[src/rtl/seq_chunk_adder_if.sv]
`default_nettype none
// ============================================================================
// Module   : seq_chunk_adder_if
// Purpose  : Operand/result bundle for seq_chunk_adder. It carries the
//            start/busy/done handshake, the operands and the result flags.
// Ports    : master -> drives start, a, b, cin, sub; observes busy, done,
//                      sum, cout, ovf
//            slave  -> the adder side of the same signals
// Revision : 1.0  initial release
// ============================================================================
interface seq_chunk_adder_if #(
  parameter int WIDTH = 16
);
  logic             start;
  logic [WIDTH-1:0] a;
  logic [WIDTH-1:0] b;
  logic             cin;
  logic             sub;
  logic             busy;
  logic             done;
  logic [WIDTH-1:0] sum;
  logic             cout;
  logic             ovf;

  modport master (
    output start, a, b, cin, sub,
    input  busy, done, sum, cout, ovf
  );

  modport slave (
    input  start, a, b, cin, sub,
    output busy, done, sum, cout, ovf
  );
endinterface
`default_nettype wire

[src/rtl/seq_chunk_adder.sv]
`default_nettype none
// ============================================================================
// Module   : seq_chunk_adder
// Purpose  : Multi-cycle adder/subtractor. It processes a WIDTH-bit operation
//            one CHUNK-bit slice per clock, LSB slice first. A CHUNK-bit
//            ripple adder is used, and the carry is registered between slices.
// Ports    : clk    rising-edge clock
//            rst_n  asynchronous active-low reset
//            bus    seq_chunk_adder_if.slave:
//                     start/a/b/cin/sub in, busy/done/sum/cout/ovf out
// Revision : 1.0  initial release
// ============================================================================
module seq_chunk_adder #(
  parameter int WIDTH = 16,
  parameter int CHUNK = 4
) (
  input  wire logic         clk,
  input  wire logic         rst_n,
  seq_chunk_adder_if.slave  bus
);

  localparam int NCHUNK = WIDTH / CHUNK;
  localparam int CNT_W  = (NCHUNK > 1) ? $clog2(NCHUNK) : 1;
  localparam logic [CNT_W-1:0] C_LAST = CNT_W'(NCHUNK - 1);

  typedef enum logic [1:0] {
    IDLE = 2'd0,
    RUN  = 2'd1,
    DONE = 2'd2
  } state_t;

  state_t             r_state;
  state_t             w_next;

  // The operands shift right one slice per RUN edge. The active slice is
  // therefore always at bits [CHUNK-1:0]. No variable part-select is needed.
  logic [WIDTH-1:0]   r_a;
  logic [WIDTH-1:0]   r_b;
  logic               r_c;
  logic [WIDTH-1:0]   r_work;
  logic [CNT_W-1:0]   r_cnt;
  logic [WIDTH-1:0]   r_sum;
  logic               r_cout;
  logic               r_ovf;

  logic               w_accept;
  logic               w_last;
  logic [CHUNK:0]     w_slice;
  logic [WIDTH+CHUNK-1:0] w_cat;
  logic [WIDTH-1:0]   w_work_next;
  logic               w_c_msb;

  // A start request is taken only when no operation is in flight.
  assign w_accept = bus.start && (r_state != RUN);
  assign w_last   = (r_state == RUN) && (r_cnt == C_LAST);

  assign w_slice  = {1'b0, r_a[CHUNK-1:0]} + {1'b0, r_b[CHUNK-1:0]}
                  + {{CHUNK{1'b0}}, r_c};

  // New result slices enter at the top. After NCHUNK shifts, slice 0 has
  // reached the bottom.
  assign w_cat       = {w_slice[CHUNK-1:0], r_work} >> CHUNK;
  assign w_work_next = w_cat[WIDTH-1:0];

  // The carry into the top bit of the slice is recovered from the sum bit.
  // On the last slice, this top bit is the MSB of the whole result.
  assign w_c_msb = r_a[CHUNK-1] ^ r_b[CHUNK-1] ^ w_slice[CHUNK-1];

  always_ff @(posedge clk or negedge rst_n) begin
    if (!rst_n) begin
      r_state <= IDLE;
    end else begin
      r_state <= w_next;
    end
  end

  always_comb begin
    w_next = r_state;
    case (r_state)
      IDLE:    if (bus.start) w_next = RUN;
      RUN:     if (w_last)    w_next = DONE;
      DONE:    w_next = bus.start ? RUN : IDLE;
      default: w_next = IDLE;
    endcase
  end

  always_ff @(posedge clk or negedge rst_n) begin
    if (!rst_n) begin
      r_a    <= '0;
      r_b    <= '0;
      r_c    <= 1'b0;
      r_work <= '0;
      r_cnt  <= '0;
      r_sum  <= '0;
      r_cout <= 1'b0;
      r_ovf  <= 1'b0;
    end else if (w_accept) begin
      // Subtraction is performed as a + ~b + 1, so B is inverted at capture.
      r_a    <= bus.a;
      r_b    <= bus.sub ? ~bus.b : bus.b;
      r_c    <= bus.sub | bus.cin;
      r_work <= '0;
      r_cnt  <= '0;
    end else if (r_state == RUN) begin
      r_a    <= r_a >> CHUNK;
      r_b    <= r_b >> CHUNK;
      r_c    <= w_slice[CHUNK];
      r_work <= w_work_next;
      r_cnt  <= r_cnt + CNT_W'(1);
      if (w_last) begin
        r_sum  <= w_work_next;
        r_cout <= w_slice[CHUNK];
        r_ovf  <= w_c_msb ^ w_slice[CHUNK];
      end
    end
  end

  assign bus.busy = (r_state == RUN);
  assign bus.done = (r_state == DONE);
  assign bus.sum  = r_sum;
  assign bus.cout = r_cout;
  assign bus.ovf  = r_ovf;

endmodule
`default_nettype wire
[src/flat_wrapper.sv]
// flat-port wrapper written by rule: the top's interface ports become plain ports
module seq_chunk_adder_flat 
#(
  parameter int WIDTH = 16,
  parameter int CHUNK = 4
)
  (clk, rst_n, bus_start, bus_a, bus_b, bus_cin, bus_sub, bus_busy, bus_done, bus_sum, bus_cout, bus_ovf);
  seq_chunk_adder_if #(.WIDTH(WIDTH)) bus_i ();
  input  wire logic clk;
  input  wire logic rst_n;
  input wire logic [$bits(bus_i.start)-1:0] bus_start;
  input wire logic [$bits(bus_i.a)-1:0] bus_a;
  input wire logic [$bits(bus_i.b)-1:0] bus_b;
  input wire logic [$bits(bus_i.cin)-1:0] bus_cin;
  input wire logic [$bits(bus_i.sub)-1:0] bus_sub;
  output wire logic [$bits(bus_i.busy)-1:0] bus_busy;
  output wire logic [$bits(bus_i.done)-1:0] bus_done;
  output wire logic [$bits(bus_i.sum)-1:0] bus_sum;
  output wire logic [$bits(bus_i.cout)-1:0] bus_cout;
  output wire logic [$bits(bus_i.ovf)-1:0] bus_ovf;
  assign bus_i.start = bus_start;
  assign bus_i.a = bus_a;
  assign bus_i.b = bus_b;
  assign bus_i.cin = bus_cin;
  assign bus_i.sub = bus_sub;
  assign bus_busy = bus_i.busy;
  assign bus_done = bus_i.done;
  assign bus_sum = bus_i.sum;
  assign bus_cout = bus_i.cout;
  assign bus_ovf = bus_i.ovf;
  seq_chunk_adder #(.WIDTH(WIDTH), .CHUNK(CHUNK)) u_core (.clk(clk), .rst_n(rst_n), .bus(bus_i));
endmodule
[config.mk]
export PLATFORM = ihp-sg13g2
export DESIGN_NAME = seq_chunk_adder_flat
export DESIGN_NICKNAME = d
export VERILOG_FILES = /design/src/rtl/seq_chunk_adder_if.sv /design/src/rtl/seq_chunk_adder.sv /design/src/flat_wrapper.sv
export SDC_FILE = /design/constraint.sdc
export NUM_CORES = 1
export LEC_CHECK = 0
export ABC_AREA = 1
export BUFFER_PORTS_ARGS = -buffer_cell sg13g2_buf_2
export CORE_MARGIN = 22
export CORE_UTILIZATION = 60
export DETAILED_ROUTE_END_ITERATION = 16
export PLACE_DENSITY = 0.87
export SYNTH_ARGS = -nofsm -noshare
export SYNTH_HDL_FRONTEND = slang
export SYNTH_SLANG_ARGS = --single-unit
[constraint.sdc]
create_clock -name clk -period 2.4 [get_ports clk]
set_input_delay 0.12 -clock clk [delete_from_list [all_inputs] [get_ports clk]]
set_output_delay 0.12 -clock clk [all_outputs]
set_load 0.005 [all_outputs]
==> results_tabular.tex, run 1 <==
\begin{tabular}{lr}
\hline
Metric & Value \\
\hline
\multicolumn{2}{l}{\textbf{Run status}} \\
\quad Run status & complete, but fails checks \\
\quad Failing checks & max-fanout violations \\
\multicolumn{2}{l}{\textbf{Critical path}} \\
\quad Crit. path cell count & 8 \\
\quad Cell count of the worst reg-to-reg path & 8 \\
\quad Critical path's top delay family & buffers and inverters \\
\quad Crit path cell chain & nand2\_2 -> inv\_1 -> buf\_1 -> nor2\_1 -> buf\_1 -> buf\_1 -> nand2\_1 -> o21ai\_1 \\
\quad Endpoint kind of the worst setup timing path & register \\
\quad Crit-path max cell delay & 220 ps \\
\quad Critical Path Most Common Cell & buf\_1 \\
\quad Worst setup SP type & register \\
\quad Arrival time at the worst endpoint & 1600 ps \\
\quad Kind of critical path & register to register \\
\quad Cell at the slowest stage of the critical path & nor2\_1 \\
\quad Required time at the worst-slack endpoint & 2590 ps \\
\quad CP Max Fanout & 8 \\
\quad Crit path buf inv count & 4 \\
\multicolumn{2}{l}{\textbf{Final layout}} \\
\quad Post-layout instance area & 6870 µm² \\
\quad Synth-to-Final Area Change & 24.0\% \\
\quad Storage cell area & 3280 µm² \\
\quad Fin nets & 479 \\
\quad Antenna Diode Count & 0 \\
\quad Core utilization of the finished layout & 76.1\% \\
\quad Final-layout fill cell count & 375 \\
\quad Share of cells above drive strength 1 & 17.0\% \\
\quad Area occupied by multi-input gates & 1980 µm² \\
\multicolumn{2}{l}{\textbf{Power and ir drop}} \\
\quad Cell area power density & 596 nW/µm² \\
\quad Leakage Power & 187 nW \\
\quad Net switching power of the design & 1.01 mW \\
\quad Internal power & 3.08 mW \\
\quad Gate power share & 22.7\% \\
\quad Relative contribution of the clock network to total power & 20.2\% \\
\quad Sequential cell fraction of total power & 57.1\% \\
\quad Switching part of the total & 24.6\% \\
\quad Peak ir drop on the vdd network & 4.74 mV \\
\multicolumn{2}{l}{\textbf{Synthesis}} \\
\quad Flip-flop and latch count after synthesis & 67 \\
\quad Post-Syn Nets & 372 \\
\quad Post-Synthesis Cells & 335 \\
\quad Basic-gate share of the synthesized area counting and, or, nand and nor cells & 22.9\% \\
\quad Multiplexer share of the synthesized area & 1.31\% \\
\quad Average instance area after synthesis & 16.5 µm² \\
\quad Share of Yosys cell area claimed by the top area cell type & 59.3\% \\
\quad Proportion of synthesized chip area in sequential cells & 59.3\% \\
\quad Unique masters post-synth & 20 \\
\quad Top area cells in the synthesized netlist & dfrbpq\_1 59\%, nand2\_1 17\%, o21ai\_1 5.4\% \\
\quad Most common cell in the synthesized netlist & nand2\_1 \\
\quad Top FF cell, synth & dfrbpq\_1 \\
\quad Largest area contributor in the netlist & dfrbpq\_1 \\
\quad Largest family of logic cells by synthesized area & simple AND/OR/NAND/NOR gates \\
\quad Post-synthesis instance area & 5540 µm² \\
\quad XOR/XNOR Fraction of Synth Area & 5.50\% \\
\quad Compound-cell area share of the yosys netlist & 5.96\% \\
\quad Warning count from the yosys run & 1 \\
\quad Top cells by instance count after synthesis & 129 x nand2\_1, 67 x dfrbpq\_1, 33 x o21ai\_1 \\
\multicolumn{2}{l}{\textbf{CTS}} \\
\quad Setup bufs post-CTS & 0 \\
\quad CTS Sinks & 67 \\
\quad Number of buffers added by the clock tree synthesis step & 17 \\
\quad Library cell used as clock root buffer & buf\_4 \\
\quad Register clock-pin slew on the reported worst setup and hold paths & 30 ps \\
\quad Clock buffer depth & 2 \\
\quad Clock tree from TritonCTS & done \\
\quad Clock latency on the worst-skew pair & 320 ps \\
\quad H-tree levels & 4 \\
\multicolumn{2}{l}{\textbf{Hold path}} \\
\quad Hold path depth & 3 \\
\quad Class of the tightest hold or removal check & input pin to register \\
\multicolumn{2}{l}{\textbf{Floorplan}} \\
\quad Number of tap instances & 0 \\
\quad Floorplan Core Area & 9030 µm² \\
\quad Chip Height & 140 µm \\
\quad Standard-cell rows & 25 \\
\quad Die footprint & 19600 µm² \\
\quad Die X & 140 µm \\
\quad I/O Pins & 57 \\
\quad Starting utilization of the core area & 61.3\% \\
\multicolumn{2}{l}{\textbf{STA}} \\
\quad Unrepaired setup endpoints after global routing & false \\
\quad Achievable Freq & 713 MHz \\
\quad Final setup vio count & 0 \\
\quad Post-layout minimum cycle time & 1400 ps \\
\quad Worst hold margin & 12.4 ps \\
\quad Pins over their fanout limit & 1 \\
\quad Worst Max-Slew Pin Slew & 251 ps \\
\quad Max-slew violation count & 0 \\
\quad Number of failing hold endpoints at the final stage & 0 \\
\quad Worst slew margin & 90.0\% \\
\quad Clock tree skew after final layout & 3.74 ps \\
\quad Ratio of final minimum period to clock period & 58.5\% \\
\quad Post-Route Setup TNS & 0 ps \\
\multicolumn{2}{l}{\textbf{Global routing}} \\
\quad Vias in the first global route & 2561 \\
\quad Number of antenna violations at the first check in global routing & 0 \\
\quad Maximum number of pins on one net before global-route repair & 17 \\
\quad Global route overflow & 0 \\
\quad Global-route total usage across every layer & 7.35\% \\
\quad First-pass GRT wire length & 15900 µm \\
\multicolumn{2}{l}{\textbf{Route}} \\
\quad Number of nets with antenna violations after detailed routing & 0 \\
\quad DRC violations left & 0 \\
\quad Average wire per standard cell & 21.8 µm \\
\quad Number of vias per cell after detailed routing & 5.52 \\
\quad Detailed Routing Iterations Pass 1 & 4 \\
\quad Detailed-route via count & 2502 \\
\quad Initial DRC count & 152 \\
\quad Detailed Route WL & 9880 µm \\
\multicolumn{2}{l}{\textbf{Placement}} \\
\quad Global placer's final weighted congestion & 0.531 \\
\quad Number of buffer cells added on primary ports & 56 \\
\quad Dpl cell area & 6140 µm² \\
\quad Detail Placement HPWL & 7490 µm \\
\multicolumn{2}{l}{\textbf{Flow run}} \\
\quad Maximum capacitance violations & 0 \\
\hline
\end{tabular}
[registers in the layout (all words and copies together), names as in the netlist, 2 cells and up]
signal          flops
u_core.bus.sum     16
u_core.r_a         16
u_core.r_b         16
u_core.r_work      12
u_core.r_cnt        2
u_core.r_state      2
[cell families after synthesis]
kind of cell / Yosys count
simple gates: 166
flops: 67
buf+inv: 41
compound gates: 36
xor+xnor: 21
mux: 4
[per-stage QoR]
stage | total power [mW] | std cells | setup slack, ps
3_5_place_dp | 3.27 | 407 | 1020
6_report | 4.09 | 453 | 997
2_1_floorplan | 2.92 | 335 | 1510
3_3_place_gp | 3.21 | 407 | 1080
4_1_cts | 4.12 | 452 | 1000
5_1_grt | 4.31 | 453 | 844
[power groups by stage]
| stage | registers (mW) | logic [mW] | clock network, mW |
|---|---|---|---|
| floorplan | 2.31 | 0.604 | 0 |
| global placement | 2.34 | 0.871 | 0 |
| global route | 2.37 | 1.05 | 0.890 |
| finish | 2.34 | 0.927 | 0.825 |
| detailed placement | 2.35 | 0.915 | 0 |
| CTS | 2.34 | 0.934 | 0.840 |
[tightest hold or removal path, stage by stage]
cell,delay (ps)
buf_2,60
nand2_1,40
nand3_1,70
[what timing repair did]
action | 4_1_cts | 5_1_grt
hold buffers | 15 | 1
gates resized for setup | 0 | 0
endpoints found under the hold margin | 15 | 1
[layout by cell type, fill, tap and decap left out, types with 3 or more instances in the layout]
cell type,n
buf_2,56
dfrbpq_1,67
xor2_1,18
inv_1,37
nor2_1,6
nand3_1,27
buf_1,31
buf_8,16
nand2_1,129
o21ai_1,33
dlygate4sd3_1,16
xnor2_1,3
mux2_1,4
[final timing paths]
path,startpoint,end,slack (ps)
worst max-delay path,u_core.r_state[0]$_DFFE_PN0P_,u_core.r_a[12]$_DFFE_PN0P_,1000
worst min-delay path,bus_a[0],u_core.r_a[0]$_DFFE_PN0P_,10
worst max register to register,u_core.r_state[0]$_DFFE_PN0P_,u_core.r_a[12]$_DFFE_PN0P_,1000
worst min register to register,u_core.bus.sum[8]$_DFFE_PN0P_,u_core.bus.sum[8]$_DFFE_PN0P_,290
max in group asynchronous,rst_n,u_core.bus.sum[13]$_DFFE_PN0P_,1600
min in group asynchronous,rst_n,u_core.r_b[13]$_DFFE_PN0P_,40
[area by class of cell]
class	instances	area share, %
flip-flops and latches	67	47.8
multi-input cells	227	28.8
repair buffers	103	14.5
clock buffers	17	5.71
inverters	26	2.17
clock inverters	13	1.03
[layer usage]
metal / global-route usage [%] / vias up / wire [µm]
Metal5: 0 / - / 0
Metal1: - / 1339 / -
Metal2: 19.5 / 1120 / 5400
Metal4: 0 / 0 / 227
Metal3: 10.9 / 43 / 4260
(Power assumes the default switching activity.)
==> run 2, diff against run 1 <==
- ABC_AREA: 1 -> 0
- CORE_UTILIZATION: 60 -> 56
- PLACE_DENSITY: 0.87 -> 0.81
- clock period: 2.4 -> 1.3 ns (I/O delays scaled with it)
==> results_tabular.tex, run 2 <==
\begin{tabular}{lr}
\hline
Metric & Value \\
\hline
\multicolumn{2}{l}{\textbf{Final layout}} \\
\quad Post-layout instance area & 7350 µm² (+7.1\%) \\
\quad Share of cells above drive strength 1 & 17.3\% (+0.31 points) \\
\quad Final-layout fill cell count & 453 (+21\%) \\
\quad Antenna Diode Count & 0 (unchanged) \\
\quad Core utilization of the finished layout & 73.1\% (-2.9 points) \\
\quad Commonest cells after routing, fill and taps aside & 67 x dfrbpq\_1, 61 x buf\_2, 59 x nand2\_1, 59 x o21ai\_1, 44 x buf\_1 \\
\quad Synth-to-Final Area Change & 24.8\% \\
\quad Most common cell after layout, fill and taps aside & dfrbpq\_1 \\
\quad Fin nets & 494 (+3.1\%) \\
\quad Non-filler cells in the finished layout & 468 (+3.3\%) \\
\multicolumn{2}{l}{\textbf{Global routing}} \\
\quad Global route overflow & 0 (unchanged) \\
\quad Number of antenna violations at the first check in global routing & 0 (unchanged) \\
\quad Global-route total usage across every layer & 7.02\% (-0.32 points) \\
\quad GRT Metal3 Usage & 11.1\% (+0.13 points) \\
\quad Global-route layer with the greatest usage & Metal2 \\
\quad Metal2 track demand over resource in global routing & 17.7\% (-1.8 points) \\
\quad Maximum number of pins on one net before global-route repair & 17 (unchanged) \\
\quad Vias in the first global route & 2779 (+8.5\%) \\
\quad Metal4 usage & 0.129\% (+0.13 points) \\
\quad First-pass GRT wire length & 17000 µm (+6.6\%) \\
\multicolumn{2}{l}{\textbf{STA}} \\
\quad Worst slew margin & 90.3\% (+0.36 points) \\
\quad Worst hold margin & 9.81 ps (-2.57 ps) \\
\quad Max-slew violation count & 0 (unchanged) \\
\quad Clock tree skew after final layout & 5.97 ps (+2.23 ps) \\
\quad Achievable Freq & 845 MHz \\
\quad Number of failing hold endpoints at the final stage & 0 (unchanged) \\
\quad Unrepaired setup endpoints after global routing & false \\
\quad Post-Route Setup TNS & 0 ps (unchanged) \\
\quad Ratio of final minimum period to clock period & 91.0\% \\
\quad Pins over their fanout limit & 1 (unchanged) \\
\quad Post-layout minimum cycle time & 1180 ps \\
\quad Post-route setup slack & 116 ps (-880 ps) \\
\quad Final setup vio count & 0 (unchanged) \\
\quad Worst Max-Slew Pin Slew & 242 ps (-8.99 ps) \\
\multicolumn{2}{l}{\textbf{CTS}} \\
\quad Number of buffers added by the clock tree synthesis step & 17 (unchanged) \\
\quad Clock buffer depth & 2 (unchanged) \\
\quad Clock latency on the worst-skew pair & 330 ps (about the same) \\
\quad H-tree levels & 4 (unchanged) \\
\quad Library cell used as clock root buffer & buf\_4 \\
\quad Clock tree from TritonCTS & done \\
\quad Register clock-pin slew on the reported worst setup and hold paths & 30 ps (about the same) \\
\quad CTS Sinks & 67 (unchanged) \\
\multicolumn{2}{l}{\textbf{Critical path}} \\
\quad Cell at the slowest stage of the critical path & dfrbpq\_1 \\
\quad Endpoint kind of the worst setup timing path & primary output \\
\quad Crit-path max cell delay & 190 ps (-30 ps) \\
\quad Worst setup SP type & register \\
\quad Kind of critical path & register to primary output \\
\quad CP Max Fanout & 8 (unchanged) \\
\quad Crit path buf inv count & 4 (unchanged) \\
\quad Critical Path Most Common Cell & buf\_2 \\
\quad Required time at the worst-slack endpoint & 1240 ps (-1350 ps) \\
\quad Arrival time at the worst endpoint & 1120 ps (-480 ps) \\
\quad Crit path cell chain & nand2b\_2 -> inv\_2 -> buf\_2 -> buf\_2 -> buf\_2 \\
\quad Critical path's top delay family & buffers and inverters \\
\multicolumn{2}{l}{\textbf{Floorplan}} \\
\quad Chip Height & 147 µm (+4.6\%) \\
\quad I/O Pins & 57 (unchanged) \\
\quad Starting utilization of the core area & 58.6\% (-2.7 points) \\
\quad Number of tap instances & 0 (unchanged) \\
\quad Die X & 147 µm (+4.6\%) \\
\quad Floorplan Core Area & 10000 µm² (+11\%) \\
\quad Standard-cell rows & 26 (+4.0\%) \\
\quad Die footprint & 21500 µm² (+9.5\%) \\
\multicolumn{2}{l}{\textbf{Power and ir drop}} \\
\quad Switching part of the total & 25.2\% (+0.62 points) \\
\quad Peak ir drop on the vdd network & 21.3 mV (+350\%) \\
\quad Leakage Power & 221 nW (+18\%) \\
\quad Net switching power of the design & 1.98 mW (+97\%) \\
\quad Gate power share & 24.7\% (+2.0 points) \\
\quad Cell area power density & 1070 nW/µm² (+79\%) \\
\quad Total power after layout & 7.85 mW (+92\%) \\
\quad Sequential cell fraction of total power & 55.7\% (-1.4 points) \\
\quad Internal power & 5.86 mW (+90\%) \\
\quad Relative contribution of the clock network to total power & 19.7\% (-0.5 points) \\
\multicolumn{2}{l}{\textbf{Synthesis}} \\
\quad Most common cell in the synthesized netlist & dfrbpq\_1 \\
\quad Average instance area after synthesis & 17.5 µm² (+5.8\%) \\
\quad Proportion of synthesized chip area in sequential cells & 55.7\% (-3.6 points) \\
\quad Post-Syn Nets & 374 (+0.54\%) \\
\quad Unique masters post-synth & 23 (+15\%) \\
\quad Warning count from the yosys run & 1 (unchanged) \\
\quad Top FF cell, synth & dfrbpq\_1 \\
\quad Largest area contributor in the netlist & dfrbpq\_1 \\
\quad Post-synthesis instance area & 5890 µm² (+6.4\%) \\
\quad Post-Synthesis Cells & 337 (+0.60\%) \\
\quad Share of Yosys cell area claimed by the top area cell type & 55.7\% (-3.6 points) \\
\quad Top area cells in the synthesized netlist & dfrbpq\_1 56\%, o21ai\_1 9.1\%, nand2\_1 7.3\% \\
\quad Top cells by instance count after synthesis & 67 x dfrbpq\_1, 59 x nand2\_1, 59 x o21ai\_1 \\
\quad Flip-flop and latch count after synthesis & 67 (unchanged) \\
\multicolumn{2}{l}{\textbf{Placement}} \\
\quad Detail Placement HPWL & 8020 µm (+7.1\%) \\
\quad Number of buffer cells added on primary ports & 56 (unchanged) \\
\quad Worst slack at placement & 111 ps (-910 ps) \\
\quad Dpl cells & 416 (+2.2\%) \\
\quad Dpl cell area & 6550 µm² (+6.7\%) \\
\quad Global placer's final weighted congestion & 0.510 (-4.0\%) \\
\multicolumn{2}{l}{\textbf{Route}} \\
\quad Detailed Route WL & 10800 µm (+9.5\%) \\
\quad DRC violations left & 0 (unchanged) \\
\quad Detailed Routing Iterations Pass 1 & 4 (unchanged) \\
\quad Detailed-route via count & 2673 (+6.8\%) \\
\quad Initial DRC count & 177 (+16\%) \\
\quad Number of vias per cell after detailed routing & 5.71 (+3.4\%) \\
\quad Number of nets with antenna violations after detailed routing & 0 (unchanged) \\
\quad Average wire per standard cell & 23.1 µm (+6.0\%) \\
\multicolumn{2}{l}{\textbf{Run status}} \\
\quad Failing checks & max-fanout violations \\
\quad Run status & complete, but fails checks \\
\multicolumn{2}{l}{\textbf{Flow run}} \\
\quad Maximum capacitance violations & 0 (unchanged) \\
\multicolumn{2}{l}{\textbf{Hold path}} \\
\quad Class of the tightest hold or removal check & input pin to register \\
\hline
\end{tabular}
-- run 2: cell families after synthesis --
kind of cell    after synthesis  share of synthesized area, %
mux                          14                          4.31
buf+inv                      25                          3.60
compound gates               84                          13.2
xor+xnor                     23                          5.67
flops                        67                          55.7
simple gates                124                          17.5
-- run 2: area by class of cell --
class                      count  area, µm²  area share, %
multi-input combinational    245       2400           32.6
timing repair buffer         124       1180           16.1
inverter                       2       25.4          0.346
sequential                    67       3280           44.7
clock inverter                13       70.8          0.963
clock buffer                  17        392           5.33
-- run 2: per-layer routing --
metal,up-vias,share of wire (%),wire (µm)
Metal5,-,0,0
Metal2,1179,55,5990
Metal1,1438,-,-
Metal3,56,42,4590
Metal4,0,2.2,242
-- run 2: tightest hold or removal path, cell delays in order --
cell	delay [ps]
buf_2	50
xnor2_1	70
nand2_1	50
o21ai_1	40
nor2_1	30
-- run 2: path summary, 6_finish.rpt --
path / startpoint / end / slack (ps) / depth (start not counted)
worst max register to register: u_core.r_a[0]$_DFFE_PN0P_ / u_core.bus.cout$_DFFE_PN0P_ / 140 / 5
worst max-delay path: u_core.r_state[1]$_DFFE_PN0P_ / bus_busy / 120 / 5
worst min register to register: u_core.r_b[13]$_DFFE_PN0P_ / u_core.r_b[9]$_DFFE_PN0P_ / 280 / 2
min in group asynchronous: rst_n / u_core.r_a[9]$_DFFE_PN0P_ / 290 / 2
worst min-delay path: bus_b[15] / u_core.r_b[15]$_DFFE_PN0P_ / 10 / 5
max in group asynchronous: rst_n / u_core.r_b[6]$_DFFE_PN0P_ / 560 / 4
-- run 2: power by group through the flow --
stage                     sequential [mW]  combinational, mW  clock, mW
final                                4.37               1.93       1.54
after global routing                 4.44               2.14       1.66
after CTS                            4.37               1.91       1.57
after detailed placement             4.39               1.85          0
after global placement               4.37               1.79          0
after floorplan                      4.27               1.30          0
-- run 2: timing repair --
action	4_1_cts	5_1_grt
endpoints found under the hold margin	18	0
setup buffers	0	3
hold buffers	19	0
setup endpoints to repair	1	17
resized for setup	1	1
==> run 3, diff against run 2 <==
- CAP_MARGIN: unset -> 20
- SETUP_SLACK_MARGIN: unset -> 0.4
==> results_tabular.tex, run 3 (same netlist as run 2, synthesis figures left out) <==
\begin{tabular}{lr}
\hline
Metric & Value \\
\hline
\multicolumn{2}{l}{\textbf{Global routing}} \\
\quad First-pass GRT wire length & 18500 µm (+9.0\%) \\
\quad Global-route total usage across every layer & 7.73\% (+0.71 points) \\
\quad Global route overflow & 0 (unchanged) \\
\quad Number of antenna violations at the first check in global routing & 0 (unchanged) \\
\quad Vias in the first global route & 2816 (+1.3\%) \\
\quad Maximum number of pins on one net before global-route repair & 17 (unchanged) \\
\multicolumn{2}{l}{\textbf{Route}} \\
\quad Detailed Route WL & 12800 µm (+18\%) \\
\quad Initial DRC count & 177 (unchanged) \\
\quad DRC violations left & 0 (unchanged) \\
\quad Average wire per standard cell & 26.2 µm (+13\%) \\
\quad Detailed-route via count & 2994 (+12\%) \\
\quad Number of nets with antenna violations after detailed routing & 0 (unchanged) \\
\quad Number of vias per cell after detailed routing & 6.15 (+7.6\%) \\
\quad Detailed Routing Iterations Pass 1 & 4 (unchanged) \\
\multicolumn{2}{l}{\textbf{CTS}} \\
\quad CTS Sinks & 67 (unchanged) \\
\quad Clock tree from TritonCTS & done \\
\quad Clock buffer depth & 2 (unchanged) \\
\quad H-tree levels & 4 (unchanged) \\
\quad Library cell used as clock root buffer & buf\_4 \\
\quad Register clock-pin slew on the reported worst setup and hold paths & 30 ps (about the same) \\
\quad Clock latency on the worst-skew pair & 330 ps (about the same) \\
\quad Number of buffers added by the clock tree synthesis step & 17 (unchanged) \\
\multicolumn{2}{l}{\textbf{Floorplan}} \\
\quad Chip Height & 147 µm (unchanged) \\
\quad Standard-cell rows & 26 (unchanged) \\
\quad Starting utilization of the core area & 58.6\% (unchanged) \\
\quad Number of tap instances & 0 (unchanged) \\
\quad Die footprint & 21500 µm² (unchanged) \\
\quad Die X & 147 µm (unchanged) \\
\quad I/O Pins & 57 (unchanged) \\
\quad Floorplan Core Area & 10000 µm² (unchanged) \\
\multicolumn{2}{l}{\textbf{Power and ir drop}} \\
\quad Leakage Power & 206 nW (-6.5\%) \\
\quad Peak ir drop on the vdd network & 9.05 mV (-57\%) \\
\quad Cell area power density & 1120 nW/µm² (+4.6\%) \\
\multicolumn{2}{l}{\textbf{Critical path}} \\
\quad CP Max Fanout & 5 (-3) \\
\quad Crit path cell chain & nand2b\_2 -> inv\_4 -> buf\_8 -> buf\_16 -> buf\_16 -> buf\_8 \\
\quad Arrival time at the worst endpoint & 960 ps (-160 ps) \\
\quad Crit path buf inv count & 5 (+1) \\
\quad Required time at the worst-slack endpoint & 1240 ps (about the same) \\
\quad Endpoint kind of the worst setup timing path & primary output \\
\quad Crit-path max cell delay & 180 ps (about the same) \\
\quad Kind of critical path & register to primary output \\
\quad Worst setup SP type & register \\
\quad Cell at the slowest stage of the critical path & dfrbpq\_2 \\
\quad Critical path's top delay family & buffers and inverters \\
\multicolumn{2}{l}{\textbf{Final layout}} \\
\quad Core utilization of the finished layout & 79.9\% (+6.7 points) \\
\quad Synth-to-Final Area Change & 36.2\% \\
\quad Most common cell after layout, fill and taps aside & buf\_2 \\
\quad Fin nets & 513 (+3.8\%) \\
\quad Share of cells above drive strength 1 & 26.1\% (+8.8 points) \\
\quad Commonest cells after routing, fill and taps aside & 65 x buf\_2, 60 x dfrbpq\_1, 59 x o21ai\_1, 54 x nand2\_1, 39 x buf\_1 \\
\quad Antenna Diode Count & 0 (unchanged) \\
\multicolumn{2}{l}{\textbf{STA}} \\
\quad Unrepaired setup endpoints after global routing & true \\
\quad Post-layout minimum cycle time & 1020 ps (-163 ps) \\
\quad Post-Route Setup TNS & 0 ps (unchanged) \\
\quad Worst slew margin & 90.5\% (+0.14 points) \\
\quad Worst hold margin & 9.75 ps (-0.0566 ps) \\
\quad Clock tree skew after final layout & 4.32 ps (-1.65 ps) \\
\quad Ratio of final minimum period to clock period & 78.5\% (-13 points) \\
\quad Number of failing hold endpoints at the final stage & 0 (unchanged) \\
\quad Pins over their fanout limit & 1 (unchanged) \\
\quad Achievable Freq & 980 MHz (+16\%) \\
\quad Max-slew violation count & 0 (unchanged) \\
\quad Worst Max-Slew Pin Slew & 239 ps (-3.44 ps) \\
\quad Final setup vio count & 0 (unchanged) \\
\multicolumn{2}{l}{\textbf{Placement}} \\
\quad Global placer's final weighted congestion & 0.513 (+0.67\%) \\
\quad Detail Placement HPWL & 7700 µm (-4.0\%) \\
\quad Number of buffer cells added on primary ports & 56 (unchanged) \\
\multicolumn{2}{l}{\textbf{Run status}} \\
\quad Run status & complete, but fails checks \\
\quad Failing checks & max-fanout violations \\
\multicolumn{2}{l}{\textbf{Hold path}} \\
\quad Class of the tightest hold or removal check & input pin to register \\
\multicolumn{2}{l}{\textbf{Flow run}} \\
\quad Maximum capacitance violations & 0 (unchanged) \\
\hline
\end{tabular}
## run 3: metrics by stage
| stage | setup slack [ps] | area [µm²] | power, mW | std cells |
|---|---|---|---|---|
| after detailed placement | 108 | 6540 | 6.24 | 413 |
| after CTS | 282 | 7710 | 8.46 | 472 |
| final | 280 | 8030 | 8.96 | 487 |
| after global routing | 217 | 8030 | 9.36 | 487 |
| after floorplan | 373 | 5910 | 5.59 | 337 |
| after global placement | 170 | 6540 | 6.15 | 413 |
## run 3: cell type report
cell class                      instances  area (µm²)
Clock buffer                           17         392
Clock inverter                         13        70.8
Fill cell                             347        2020
Inverter                                2        29.0
Multi-Input combinational cell        245        2460
Sequential cell                        67        3290
Timing Repair Buffer                  143        1780
## run 3: final timing paths
check / startpoint / to / slack, ps / cells after the start
min in group asynchronous: rst_n / u_core.r_a[15]$_DFFE_PN0P_ / 320 / 2
max in group asynchronous: rst_n / u_core.r_work[7]$_DFFE_PN0P_ / 520 / 4
hold / removal: bus_b[15] / u_core.r_b[15]$_DFFE_PN0P_ / 10 / 5
setup reg to reg: u_core.r_a[0]$_DFFE_PN0P_ / u_core.bus.sum[15]$_DFFE_PN0P_ / 290 / 6
setup / recovery: u_core.r_state[1]$_DFFE_PN0P_ / bus_busy / 280 / 6
hold reg to reg: u_core.r_a[4]$_DFFE_PN0P_ / u_core.r_a[0]$_DFFE_PN0P_ / 290 / 2
## run 3: routing by layer
metal	routed length, µm	share of wire [%]	up-vias	track usage, %
Metal5	38	0.30	-	0
Metal1	-	-	1482	-
Metal3	5060	40	140	11.5
Metal2	6990	55	1364	20.5
Metal4	675	5.3	8	0.0647
## run 3: worst reg2reg max path: cells and delay by family, from the launching register on
kind	cells	stage delay [ps]
compound gates	2	330
flops	1	220
simple gates	3	250
buf+inv	1	90
## run 3: where the power goes
group          internal, mW  switching, mW
clock                 0.957          0.615
sequential             4.00          0.426
combinational          1.66           1.30
## run 3: timing repair
item,CTS,global route
hold buffers,18,1
endpoints found under the hold margin,21,1
setup buffers,11,14
pin swaps,1,18
cloned,0,0
gates resized for setup,46,36
endpoints found under the setup margin,57,54
